`src/rtl/serial_frame_receiver.sv`:
```
`default_nettype none
// ============================================================================
// Module   : serial_frame_receiver
// Purpose  : Deframes an async serial line (start/data/parity/stop) and hands
//            data + raw parity bit to the downstream odd-parity checker.
// Revision : 1.0
// ============================================================================
module serial_frame_receiver #(
    parameter int WIDTH          = 8,
    parameter int CYCLES_PER_BIT = 16
) (
    input  logic             clk,
    input  logic             rst_x,
    input  logic             i_rx,
    output logic [WIDTH-1:0] o_data,
    output logic             o_parity,
    output logic             o_valid,
    output logic             o_frame_error,
    output logic             o_busy
);

    localparam int CW = $clog2(CYCLES_PER_BIT);
    localparam int BW = $clog2(WIDTH) + 1;

    localparam logic [CW-1:0] c_half_bit = CW'(CYCLES_PER_BIT / 2 - 1);
    localparam logic [CW-1:0] c_full_bit = CW'(CYCLES_PER_BIT - 1);
    localparam logic [BW-1:0] c_last_bit = BW'(WIDTH - 1);

    typedef enum logic [2:0] {
        ST_IDLE   = 3'd0,
        ST_START  = 3'd1,
        ST_DATA   = 3'd2,
        ST_PARITY = 3'd3,
        ST_STOP   = 3'd4,
        ST_BREAK  = 3'd5
    } state_t;

    state_t           state_q, state_d;
    logic [CW-1:0]    cyc_q, cyc_d;
    logic [BW-1:0]    bit_q, bit_d;
    logic [WIDTH-1:0] shift_q, shift_d;
    logic             par_q, par_d;
    logic [WIDTH-1:0] data_q, data_d;
    logic             parity_q, parity_d;
    logic             ferr_q, ferr_d;
    logic             valid_q, valid_d;
    logic             sync1_q, sync2_q;
    logic             rxs;

    assign rxs = sync2_q;

    // Synchronizer resets to the idle-high line level so reset never looks like a start bit
    always_ff @(posedge clk or negedge rst_x) begin
        if (!rst_x) begin
            sync1_q <= 1'b1;
            sync2_q <= 1'b1;
        end else begin
            sync1_q <= i_rx;
            sync2_q <= sync1_q;
        end
    end

    always_ff @(posedge clk or negedge rst_x) begin
        if (!rst_x) begin
            state_q  <= ST_IDLE;
            cyc_q    <= '0;
            bit_q    <= '0;
            shift_q  <= '0;
            par_q    <= 1'b0;
            data_q   <= '0;
            parity_q <= 1'b0;
            ferr_q   <= 1'b0;
            valid_q  <= 1'b0;
        end else begin
            state_q  <= state_d;
            cyc_q    <= cyc_d;
            bit_q    <= bit_d;
            shift_q  <= shift_d;
            par_q    <= par_d;
            data_q   <= data_d;
            parity_q <= parity_d;
            ferr_q   <= ferr_d;
            valid_q  <= valid_d;
        end
    end

    always_comb begin
        state_d  = state_q;
        cyc_d    = cyc_q;
        bit_d    = bit_q;
        shift_d  = shift_q;
        par_d    = par_q;
        data_d   = data_q;
        parity_d = parity_q;
        ferr_d   = ferr_q;
        valid_d  = 1'b0;

        case (state_q)
            ST_IDLE: begin
                if (!rxs) begin
                    state_d = ST_START;
                    cyc_d   = c_half_bit;
                end
            end
            ST_START: begin
                if (cyc_q != '0) begin
                    cyc_d = cyc_q - 1'b1;
                end else if (rxs) begin
                    state_d = ST_IDLE;
                end else begin
                    state_d = ST_DATA;
                    cyc_d   = c_full_bit;
                    bit_d   = '0;
                end
            end
            ST_DATA: begin
                if (cyc_q != '0) begin
                    cyc_d = cyc_q - 1'b1;
                end else begin
                    for (int k = 0; k < WIDTH; k++) begin
                        if (bit_q == BW'(k)) begin
                            shift_d[k] = rxs;
                        end
                    end
                    cyc_d = c_full_bit;
                    if (bit_q == c_last_bit) begin
                        state_d = ST_PARITY;
                        bit_d   = '0;
                    end else begin
                        bit_d = bit_q + 1'b1;
                    end
                end
            end
            ST_PARITY: begin
                if (cyc_q != '0) begin
                    cyc_d = cyc_q - 1'b1;
                end else begin
                    par_d   = rxs;
                    cyc_d   = c_full_bit;
                    state_d = ST_STOP;
                end
            end
            ST_STOP: begin
                if (cyc_q != '0) begin
                    cyc_d = cyc_q - 1'b1;
                end else begin
                    valid_d  = 1'b1;
                    data_d   = shift_q;
                    parity_d = par_q;
                    ferr_d   = !rxs;
                    state_d  = rxs ? ST_IDLE : ST_BREAK;
                end
            end
            ST_BREAK: begin
                // Line stuck low after a bad stop: wait for idle before re-arming
                if (rxs) begin
                    state_d = ST_IDLE;
                end
            end
            default: begin
                state_d = ST_IDLE;
            end
        endcase
    end

    assign o_data        = data_q;
    assign o_parity      = parity_q;
    assign o_valid       = valid_q;
    assign o_frame_error = ferr_q;
    assign o_busy        = (state_q != ST_IDLE);

endmodule
`default_nettype wire

```
`config.mk`:
```
export PLATFORM = asap7
export DESIGN_NAME = serial_frame_receiver
export DESIGN_NICKNAME = d
export VERILOG_FILES = /design/src/rtl/serial_frame_receiver.sv
export SDC_FILE = /design/constraint.sdc
export NUM_CORES = 1
export LEC_CHECK = 0
export BUFFER_PORTS_ARGS = -buffer_cell BUFx4_ASAP7_75t_R
export CORE_MARGIN = 1
export CORE_UTILIZATION = 59
export CORNER = TC
export CTS_CLUSTER_DIAMETER = 5
export DETAILED_ROUTE_END_ITERATION = 16
export PLACE_DENSITY = 0.82
export SYNTH_ARGS = -nofsm -noshare
export SYNTH_HDL_FRONTEND = slang
export SYNTH_SLANG_ARGS = --single-unit
export TNS_END_PERCENT = 10
```
`constraint.sdc`:
```
# times in ps, capacitances in fF
create_clock -name clk -period 350 [get_ports clk]
set_clock_uncertainty 20 [all_clocks]
set_input_delay 35 -clock clk [delete_from_list [all_inputs] [get_ports clk]]
set_output_delay 35 -clock clk [all_outputs]
set_load 5 [all_outputs]
```
==> summary.md, run 1 <==
| Metric | Value |
|---|---|
| Post-synthesis sequential area ratio | 49.0% |
| Fin nets | 231 |
| Fmax | 3.15 GHz |
| Critical path data required time | 295 ps |
| Share of the synthesized area in the top cell type | 49.0% |
| P_leak | 0.0230 uW |
| Largest net degree at the start of global routing | 34 |
| Avg Cell Area, Syn | 0.146 um2 |
| Final setup margin | 32.5 ps |
| Via count | 1677 |
| I/O Buffers | 14 |
| Vias in the first global route | 1480 |
| Family with the most delay on the worst path | flip-flops |
| Slew Viols, Final | 0 |
| Diodes inserted | 0 |
| Period minus WS final | 317 ps |
| Count of final hold-check violations | 0 |
| Final ANT Viol Nets | 0 |
| Ports | 15 |
| Hold WC Path Type | in2reg |
| GP Congestion | 0.499 |
| Worst vdd ir | 0.00191 V |
| Die height | 8.58 um |
| Post-place setup slack | 65.6 ps |
| Area grow syn2layout | 17.6% |
| Crit share post-route | 90.7% |
| Dominant cells by area after synthesis | DFFASRHQNx1, OA21x2, NAND2x1 |
| Status | completed |
| Worst-path cell chain | AND3x1 -> INVx1 -> BUFx4 |
| Number of max-cap violations | 0 |
| Root Driver | BUFx2 |
| Cell taking the most area after synthesis | DFFASRHQNx1 |
| Starting DRC count in detailed routing | 7 |
| Share of layout cells above drive strength 1 | 29.7% |
| Power Internal | 185 uW |
| Die width | 8.58 um |
| Sequential share of power | 40.7% |
| Crit path max-delay cell type | DFFASRHQNx1 |
| Crit start category | flop |
| Total CTS buffers | 5 |
| RSZ-0062 raised after global routing | false |
| Area taken by multi-input logic gates | 10.8 um2 |
| PostCTS Resize Cnt | 0 |
| Reg clk slew, reported paths | 35 ps |
| Worst-Margin Slew | 145 ps |
| Worst Path Max Fanout | 9 |
| Hpwl dp | 291 um |
| Core area | 42.3 um2 |
| Setup TNS | 0 ps |
| Clock share of power | 19.0% |
| CTS tree | built |
| Synthesized cell area | 25.5 um2 |
| Synth Warn # | 1 |
| Drt total wl | 390 um |
| Buf/Inv on CP | 2 |
| Relative max-transition margin | 54.6% |
| Detailed Routing Iterations Pass 1 | 2 |
| Skew-Pair Late Insertion Delay | 55 ps |
| Register area | 12.5 um2 |
| Post-route DRC | 0 |
| Design Area, Final | 30.0 um2 |
| Tot GR Track Use | 6.79% |
| CTS Sinks | 33 |
| Power per cell area | 10700 mW/mm2 |
| Initial Utilization | 60.3% |
| Worst path max stage delay | 92 ps |
| Kind of critical path | reg2out |
| GRT Residual Overflow | 0 |
| Switch share | 42.6% |
| #FFs+latches synth | 33 |
| P_sw | 137 uW |
| Die area | 73.6 um2 |
| Combinational share of power | 40.4% |
| Final setup vio count | 0 |
| Drt wl/cell | 1.41 um |
| Fill count | 209 |
| Commonest non-fill, non-tap cells in the layout | DFFASRHQNx1, TIEHIx1, INVx1, NAND2x1, OA21x2 |
| CP Capture Type | output pin |
| Placed Area | 29.0 um2 |
| First-pass GRT wire length | 646 um |
| Yosys cell types | 26 |
| CTS H-tree lvls | 2 |
| Via density | 6.05 |
| Cells after synthesis | 175 |
| Critical path arrival | 262 ps |
| Clk buf depth | 2 |
| Rows | 24 |
logic make-up after synthesis:
| family | count (synthesis) | synth area share, % |
|---|---|---|
| flops | 33 | 49.0 |
| buf+inv | 34 | 8.40 |
| compound gates | 48 | 19.9 |
| other cells | 1 | 0.171 |
| simple gates | 59 | 22.6 |
through the flow:
step | util (%) | cells | hold slack [ps] | total power, uW
2_1_floorplan | - | 207 | -11.7 | 245
3_3_place_gp | 68.6 | 264 | 27.6 | 258
3_5_place_dp | 68.6 | 264 | 27.7 | 263
4_1_cts | 70.9 | 277 | 13.4 | 323
5_1_grt | 70.9 | 277 | 10.6 | 334
6_report | 70.9 | 277 | 15.4 | 323
worst min-delay path: stages:
cell	delay [ps]
BUFx2	15
BUFx2	17
BUFx4	24
BUFx2	18
routing by layer:
layer  global-route usage [%]  wire length (um)  up-vias  share of wire (%)
M7                          0                 0        -                  0
M4                       2.69                30       19                7.7
M1                          -                 -      647                  -
M6                          0                 0        0                  0
M5                       2.70                14        0                3.6
M2                       13.7               142      926                 36
M3                       14.0               203       85                 52
state kept, by name (all words and copies together) (netlist names):
| signal | cells |
|---|---|
| bit_q | 4 |
| cyc_q | 4 |
| o_data | 8 |
| o_frame_error | 1 |
| o_parity | 1 |
| o_valid | 1 |
| par_q | 1 |
| rxs | 1 |
| shift_q | 8 |
| state_q | 3 |
| sync1_q | 1 |
synth_stat cells, drive strengths merged:
| cell type | count |
|---|---|
| DFFASRHQN | 33 |
| INV | 27 |
| NAND2 | 22 |
| OA21 | 20 |
| AND3 | 17 |
| AO21 | 11 |
| AOI21 | 10 |
| BUF | 7 |
| OR3 | 6 |
| AND4 | 4 |
| OR2 | 4 |
| AND2 | 3 |
| NOR2 | 3 |
| OAI21 | 3 |
| AO221 | 1 |
| AO32 | 1 |
| AOI22 | 1 |
| OA211 | 1 |
| TIEHI | 1 |
layout make-up:
class                      instances  share of cell area (%)
timing repair buffer              21                    6.56
inverter                          27                    4.13
tie                               33                    4.81
clock buffer                       5                    1.21
clock inverter                     3                   0.874
tap                               48                    4.66
multi-input combinational        107                    36.1
sequential                        33                    41.7
what timing repair did:
action / 4_1_cts / 5_1_grt
setup buffers: 0 / 0
hold endpoints to repair: 34 / 0
hold buffers: 5 / 0
worst paths after layout:
check / slack (ps) / endpoint / from / cells past startpoint
worst min register to register: 26 / rxs$_DFF_PN1_ / sync1_q$_DFF_PN1_ / 1
worst max register to register: 59 / shift_q[4]$_DFFE_PN0P_ / state_q[1]$_DFFE_PN0P_ / 5
worst min-delay path: 15 / sync1_q$_DFF_PN1_ / i_rx / 4
worst max-delay path: 33 / o_busy / state_q[2]$_DFFE_PN0P_ / 3
min in group asynchronous: 17 / o_data[6]$_DFFE_PN0P_ / rst_x / 3
max in group asynchronous: 219 / rxs$_DFF_PN1_ / rst_x / 3
power by group through the flow:
stage | combinational [uW] | sequential [uW] | clock (uW)
after floorplan | 118 | 127 | 0
after global placement | 125 | 132 | 0
after detailed placement | 129 | 133 | 0
after CTS | 130 | 131 | 62.6
after global routing | 136 | 133 | 65.5
final | 130 | 131 | 61.2
(Power assumes the default switching activity.)
==> inputs of run 2 (changes only) <==
--- a/config.mk
+++ b/config.mk
@@ -12,6 +12,7 @@
 export CTS_CLUSTER_DIAMETER = 5
 export DETAILED_ROUTE_END_ITERATION = 16
 export PLACE_DENSITY = 0.82
+export SETUP_SLACK_MARGIN = 40.0
 export SYNTH_ARGS = -nofsm -noshare
 export SYNTH_HDL_FRONTEND = slang
 export SYNTH_SLANG_ARGS = --single-unit
==> run 2 against run 1 <==
Total power rose by 2.0%. Setup slack improved by 27 ps. Largest cell class unchanged. Flip-flop and latch count did not move. Highest routed layer unchanged. Combinational power rose by 8%. Die area did not move. Non-clock buffer count rose by 4. Global-route usage barely moved. Sequential power fell by 3%.
==> summary.md, run 2 (synthesis gave the netlist of run 1 again) <==
| Metric | Value |
|---|---|
| Status | completed |
| P_leak | 0.0236 uW (+2.6%) |
| Clock share of power | 18.6% (-0.4 points) |
| Final ANT Viol Nets | 0 (unchanged) |
| Final setup margin | 60.0 ps (+27.4 ps) |
| First-pass GRT wire length | 643 um (-0.46%) |
| Power per cell area | 10800 mW/mm2 (+0.82%) |
| I/O Buffers | 14 (unchanged) |
| Combinational share of power | 42.9% (+2.5 points) |
| CTS Sinks | 33 (unchanged) |
| Worst vdd ir | 0.00220 V (+16%) |
| Switch share | 42.2% (-0.39 points) |
| Start point of the worst hold path | i_rx |
| Critical path arrival | 318 ps (+56 ps) |
| Die area | 73.6 um2 (unchanged) |
| Setup TNS | 0 ps (unchanged) |
| Via density | 5.99 (-1.1%) |
| Core area | 42.3 um2 (unchanged) |
| Starting DRC count in detailed routing | 19 (+12) |
| Via count | 1682 (+0.30%) |
| P_sw | 139 uW (+1.1%) |
| Number of max-cap violations | 0 (unchanged) |
| CTS H-tree lvls | 2 (unchanged) |
| Crit start category | flop |
| Worst-Margin Slew | 143 ps (-2.18 ps) |
| Drt wl/cell | 1.40 um (-0.92%) |
| Sequential share of power | 38.5% (-2.2 points) |
| RSZ-0062 raised after global routing | false |
| Tot GR Track Use | 6.77% (-0.019 points) |
| Critical path data required time | 378 ps (+83 ps) |
| Clk buf depth | 2 (unchanged) |
| Fin nets | 235 (+1.7%) |
| R2r setup slk | 60 ps (about the same) |
| Hold Path Cell Cnt | 4 (unchanged) |
| Most common cell on crit path | AND3x1 |
| Relative max-transition margin | 55.3% (+0.68 points) |
| Hold endpoint | sync1_q$_DFF_PN1_ |
| Reg2reg path depth | 6 (+1) |
| Largest net degree at the start of global routing | 34 (unchanged) |
| Slew Viols, Final | 0 (unchanged) |
| Worst Path Max Fanout | 10 (+1) |
| Reg2reg end | shift_q[4]$_DFFE_PN0P_ |
| Root Driver | BUFx2 |
| CTS tree | built |
| Worst path max stage delay | 71 ps (-20 ps) |
| Buf/Inv on CP | 2 (unchanged) |
| Share of layout cells above drive strength 1 | 30.9% (+1.2 points) |
| Period minus WS final | 290 ps (-27.4 ps) |
| Fmax | 3.45 GHz (+9.5%) |
| Diodes inserted | 0 (unchanged) |
| Rows | 24 (unchanged) |
| Drt total wl | 392 um (+0.51%) |
| Post-route DRC | 0 (unchanged) |
| Reg clk slew, reported paths | 35 ps (about the same) |
| Die width | 8.58 um (unchanged) |
| Worst-path cell chain | BUFx3 -> INVx2 -> AND3x1 -> AND3x1 -> AND3x1 -> AOI21x1 |
| Family with the most delay on the worst path | simple AND/OR/NAND/NOR gates |
| Crit path max-delay cell type | DFFASRHQNx1 |
| WP depth | 6 (+3) |
| GP Congestion | 0.499 (unchanged) |
| Post-place setup slack | 65.6 ps (unchanged) |
| Initial Utilization | 60.3% (unchanged) |
| Skew-Pair Late Insertion Delay | 54 ps (about the same) |
| GRT Residual Overflow | 0 (unchanged) |
| Kind of critical path | reg2reg |
| Hold WC Path Type | in2reg |
| Count of final hold-check violations | 0 (unchanged) |
| Crit share post-route | 82.9% (-7.8 points) |
| CP Capture Type | flop |
| Final setup vio count | 0 (unchanged) |
| Power Internal | 190 uW (+2.7%) |
| Total CTS buffers | 5 (unchanged) |
| Area grow syn2layout | 19.0% |
| Die height | 8.58 um (unchanged) |
| Ports | 15 (unchanged) |
| R2R Path Start | state_q[1]$_DFFE_PN0P_ |
| Commonest non-fill, non-tap cells in the layout | DFFASRHQNx1, TIEHIx1, INVx1, NAND2x1, OA21x2 |
| Detailed Routing Iterations Pass 1 | 4 (+2) |
| Vias in the first global route | 1485 (+0.34%) |
| Hpwl dp | 291 um (unchanged) |
==> run 2: cell types whose count changed in the layout (fill, tap and decap cells not counted) <==
cell | before | now
BUFx3 | 2 | 6
==> run 2: metrics by stage <==
| stage | instance area [um2] | std cells | power, uW | hold WS [ps] | utilization (%) |
|---|---|---|---|---|---|
| floorplan | 26.9 | 207 | 245 | -11.7 | - |
| global placement | 29.0 | 264 | 258 | 27.6 | 68.6 |
| detailed placement | 29.0 | 264 | 263 | 27.7 | 68.6 |
| CTS | 30.2 | 279 | 326 | 13.4 | 71.3 |
| global route | 30.4 | 281 | 341 | 10.6 | 71.7 |
| finish | 30.4 | 281 | 329 | 15.4 | 71.7 |
==> run 2: how the worst max path moves through the flow <==
stage	from	to	slack, ps
floorplan	cyc_q[0]$_DFFE_PN0P_	state_q[0]$_DFFE_PN0P_	88
global placement	state_q[1]$_DFFE_PN0P_	shift_q[4]$_DFFE_PN0P_	74
detailed placement	state_q[1]$_DFFE_PN0P_	shift_q[0]$_DFFE_PN0P_	66
CTS	state_q[1]$_DFFE_PN0P_	o_busy	43
global route	state_q[1]$_DFFE_PN0P_	shift_q[4]$_DFFE_PN0P_	50
finish	state_q[1]$_DFFE_PN0P_	shift_q[4]$_DFFE_PN0P_	60
==> run 2: final cells by class <==
| class | count | area [um2] |
|---|---|---|
| clock buffer | 5 | 0.365 |
| clock inverter | 3 | 0.262 |
| fill | 210 | 12.0 |
| inverter | 27 | 1.24 |
| multi-input combinational | 107 | 10.8 |
| sequential | 33 | 12.5 |
| tap | 48 | 1.40 |
| tie | 33 | 1.44 |
| timing repair buffer | 25 | 2.32 |
==> run 2: what timing repair did <==
| action | in CTS | in global routing |
|---|---|---|
| setup buffers | 2 | 2 |
| hold buffers | 5 | 0 |
| resized for setup | 0 | 0 |
| endpoints found under the hold margin | 34 | 0 |
| setup endpoints to repair | 1 | 1 |
==> run 2: power by group through the flow <==
stage / clock network, uW / logic, uW / registers [uW]
floorplan: 0 / 118 / 127
global placement: 0 / 125 / 132
detailed placement: 0 / 129 / 133
CTS: 62.6 / 136 / 128
global route: 66.0 / 147 / 128
finish: 61.3 / 141 / 127
==> run 2: metal layers <==
| layer | vias up | global-route usage (%) | part of all wire (%) | wire (um) |
|---|---|---|---|---|
| M3 | 81 | 14.0 | 53 | 208 |
| M7 | - | 0 | 0 | 0 |
| M5 | 0 | 2.47 | 2.8 | 11 |
| M6 | 0 | 0 | 0 | 0 |
| M4 | 14 | 2.63 | 6.9 | 27 |
| M2 | 932 | 13.9 | 37 | 144 |
| M1 | 655 | - | - | - |
==> run 2: worst reg2reg max path: cells and delay by family, from the launching register on <==
kind | cells | stage delay, ps
flops | 1 | 71
compound gates | 1 | 10
buf+inv | 2 | 44
simple gates | 3 | 140
==> inputs of run 3 (changes only) <==
--- a/config.mk
+++ b/config.mk
@@ -7,11 +7,11 @@
 export LEC_CHECK = 0
 export BUFFER_PORTS_ARGS = -buffer_cell BUFx4_ASAP7_75t_R
 export CORE_MARGIN = 1
-export CORE_UTILIZATION = 59
+export CORE_UTILIZATION = 54
 export CORNER = TC
 export CTS_CLUSTER_DIAMETER = 5
 export DETAILED_ROUTE_END_ITERATION = 16
-export PLACE_DENSITY = 0.82
+export PLACE_DENSITY = 0.8
 export SETUP_SLACK_MARGIN = 40.0
 export SYNTH_ARGS = -nofsm -noshare
 export SYNTH_HDL_FRONTEND = slang
==> constraint.sdc (replaced) <==
# times in ps, capacitances in fF
create_clock -name clk -period 260 [get_ports clk]
set_clock_uncertainty 20 [all_clocks]
set_input_delay 26 -clock clk [delete_from_list [all_inputs] [get_ports clk]]
set_output_delay 26 -clock clk [all_outputs]
set_load 5 [all_outputs]
==> run 3 against run 2 <==
Setup slack worse by 64 ps. The run now ends with setup timing unresolved. Worst hold slack got worse by 8.6 ps. Critical endpoint is now cyc_q[2]$_DFFE_PN0P_. Critical path depth did not move. First-iteration DRC count up 32%. Total power rose by 58%. Via count grew 6.2%. Wire length rose by 15%. Largest cell class unchanged. Flip-flop and latch count is the same.
==> summary.md, run 3 (synthesis gave the netlist of run 1 again) <==
| Metric | Value |
|---|---|
| Root Driver | BUFx2 |
| Worst-path cell chain | BUFx6f -> NAND2x1 -> OR2x2 -> OA21x2 -> OAI21x1 -> AO32x1 |
| Area taken by multi-input logic gates | 11.3 um2 (+3.9%) |
| Status | finished with violations |
| Worst vdd ir | 0.00343 V (+56%) |
| R2R Path Start | state_q[0]$_DFFE_PN0P_ |
| Critical path data required time | 274 ps (-104 ps) |
| Register area | 12.5 um2 (unchanged) |
| Post-place setup slack | -0.212 ps (-65.8 ps) |
| Detailed Routing Iterations Pass 1 | 4 (unchanged) |
| Drt total wl | 449 um (+15%) |
| Via density | 5.80 (-3.1%) |
| Worst-Margin Slew | 144 ps (+0.627 ps) |
| Fmax | 3.79 GHz (+9.9%) |
| Clk buf depth | 2 (unchanged) |
| Area grow syn2layout | 32.1% |
| Violated checks | setup timing |
| CTS H-tree lvls | 2 (unchanged) |
| CP Capture Type | flop |
| Reg2reg end | cyc_q[2]$_DFFE_PN0P_ |
| CTS tree | built |
| Crit path max-delay cell type | DFFASRHQNx1 |
| Reg clk slew, reported paths | 33 ps (about the same) |
| Die height | 8.88 um (+3.5%) |
| CTS Sinks | 33 (unchanged) |
| Fin nets | 260 (+11%) |
| Ports | 15 (unchanged) |
| Drt wl/cell | 1.46 um (+4.5%) |
| Commonest non-fill, non-tap cells in the layout | DFFASRHQNx1, TIEHIx1, INVx1, NAND2x1, BUFx3 |
| R2r setup slk | -4 ps (-64 ps) |
| Worst path max stage delay | 77 ps (+6 ps) |
| Count of final hold-check violations | 0 (unchanged) |
| Crit share post-route | 101% (+19 points) |
| Tot GR Track Use | 7.77% (+1.0 points) |
| Core area | 45.9 um2 (+8.5%) |
| GP Congestion | 0.544 (+9.1%) |
| Critical path arrival | 278 ps (-40 ps) |
| Hpwl dp | 297 um (+1.8%) |
| Setup TNS | -26.3 ps (-26.3 ps) |
| Rows | 25 (+4.2%) |
| Slew Viols, Final | 0 (unchanged) |
| Starting DRC count in detailed routing | 25 (+6) |
| Initial Utilization | 55.6% (-4.7 points) |
| First-pass GRT wire length | 768 um (+19%) |
| Reg2reg path depth | 6 (unchanged) |
| Post-route DRC | 0 (unchanged) |
| Largest net degree at the start of global routing | 34 (unchanged) |
| Fill count | 219 (+4.3%) |
| Period minus WS final | 264 ps (-26.2 ps) |
| Share of layout cells above drive strength 1 | 41.1% (+10 points) |
| Start point of the worst hold path | i_rx |
| RSZ-0062 raised after global routing | true |
| Diodes inserted | 0 (unchanged) |
| Kind of critical path | reg2reg |
| Die width | 8.88 um (+3.5%) |
| Post-Place Cells | 282 (+6.8%) |
| Post-route insts no fill | 308 (+9.6%) |
| Final setup margin | -3.82 ps (-63.8 ps) |
| Hold endpoint | sync1_q$_DFF_PN1_ |
| Number of max-cap violations | 0 (unchanged) |
| Total CTS buffers | 5 (unchanged) |
| GRT Residual Overflow | 0 (unchanged) |
| P_leak | 0.0303 uW (+28%) |
| Relative max-transition margin | 55.1% (-0.20 points) |
| Via count | 1786 (+6.2%) |
| Final setup vio count | 12 (+12) |
| Vias in the first global route | 1700 (+14%) |
| Die area | 78.8 um2 (+7.0%) |
| Crit start category | flop |
| Hold Path Cell Cnt | 4 (unchanged) |
| Hold WC Path Type | in2reg |
| Final ANT Viol Nets | 0 (unchanged) |
| I/O Buffers | 14 (unchanged) |
| Power per cell area | 15400 mW/mm2 (+42%) |
| Skew-Pair Late Insertion Delay | 52 ps (-2 ps) |
| Worst Path Max Fanout | 4 (-6) |
run 3: worst max-delay path: cells and delay by family, from the launching register on:
kind	cells	cell delay, ps
DFF	1	77
buffers and inverters	1	26
AOI/OAI and AO/OA	3	84
and+or+nand+nor	2	37
run 3: final cells by class:
class                           count  area share (%)
Sequential cell                    33            37.1
Multi-Input combinational cell    107            33.4
Timing Repair Buffer               47            13.9
Tap cell                           50            4.32
Tie cell                           33            4.28
Inverter                           27            4.02
Clock buffer                        6            1.69
Timing Repair inverter              3           0.865
Clock inverter                      2           0.432
run 3: through the flow:
step	total power (uW)	hold WS (ps)	area (um2)	util (%)
global placement	390	18.5	30.6	66.7
CTS	511	5.27	33.6	73.1
detailed placement	392	18.5	30.6	66.7
global route	536	3.93	33.7	73.4
floorplan	330	-20.7	26.9	-
finish	519	6.79	33.7	73.4
run 3: routing by layer:
metal  track usage [%]  up-vias  wire length, um
M7                   0        -                0
M6                   0        0                0
M5                2.60        0               10
M4                2.27       13               37
M3                16.3       88              237
M2                16.7      980              162
M1                   -      705                -
run 3: power breakdown:
| part | switching [uW] | total [uW] | internal, uW |
|---|---|---|---|
| Clock | 53.9 | 92.6 | 38.8 |
| Sequential | 22.1 | 165 | 143 |
| Combinational | 124 | 261 | 137 |
run 3: worst max-delay path by stage:
stage	start	to	slack [ps]
after floorplan	cyc_q[0]$_DFFE_PN0P_	shift_q[3]$_DFFE_PN0P_	4
after global routing	state_q[1]$_DFFE_PN0P_	o_busy	-12
after global placement	state_q[1]$_DFFE_PN0P_	o_frame_error$_DFFE_PN0P_	5
final	state_q[0]$_DFFE_PN0P_	cyc_q[2]$_DFFE_PN0P_	-4
after detailed placement	state_q[1]$_DFFE_PN0P_	o_frame_error$_DFFE_PN0P_	-0.2
after CTS	state_q[1]$_DFFE_PN0P_	o_busy	-4
run 3: repair_timing:
item,CTS,global route
setup buffers,9,1
pin swaps,7,4
hold buffers,5,0
cloned,3,0
setup endpoints to repair,32,32
endpoints found under the hold margin,34,0
gates resized for setup,23,2
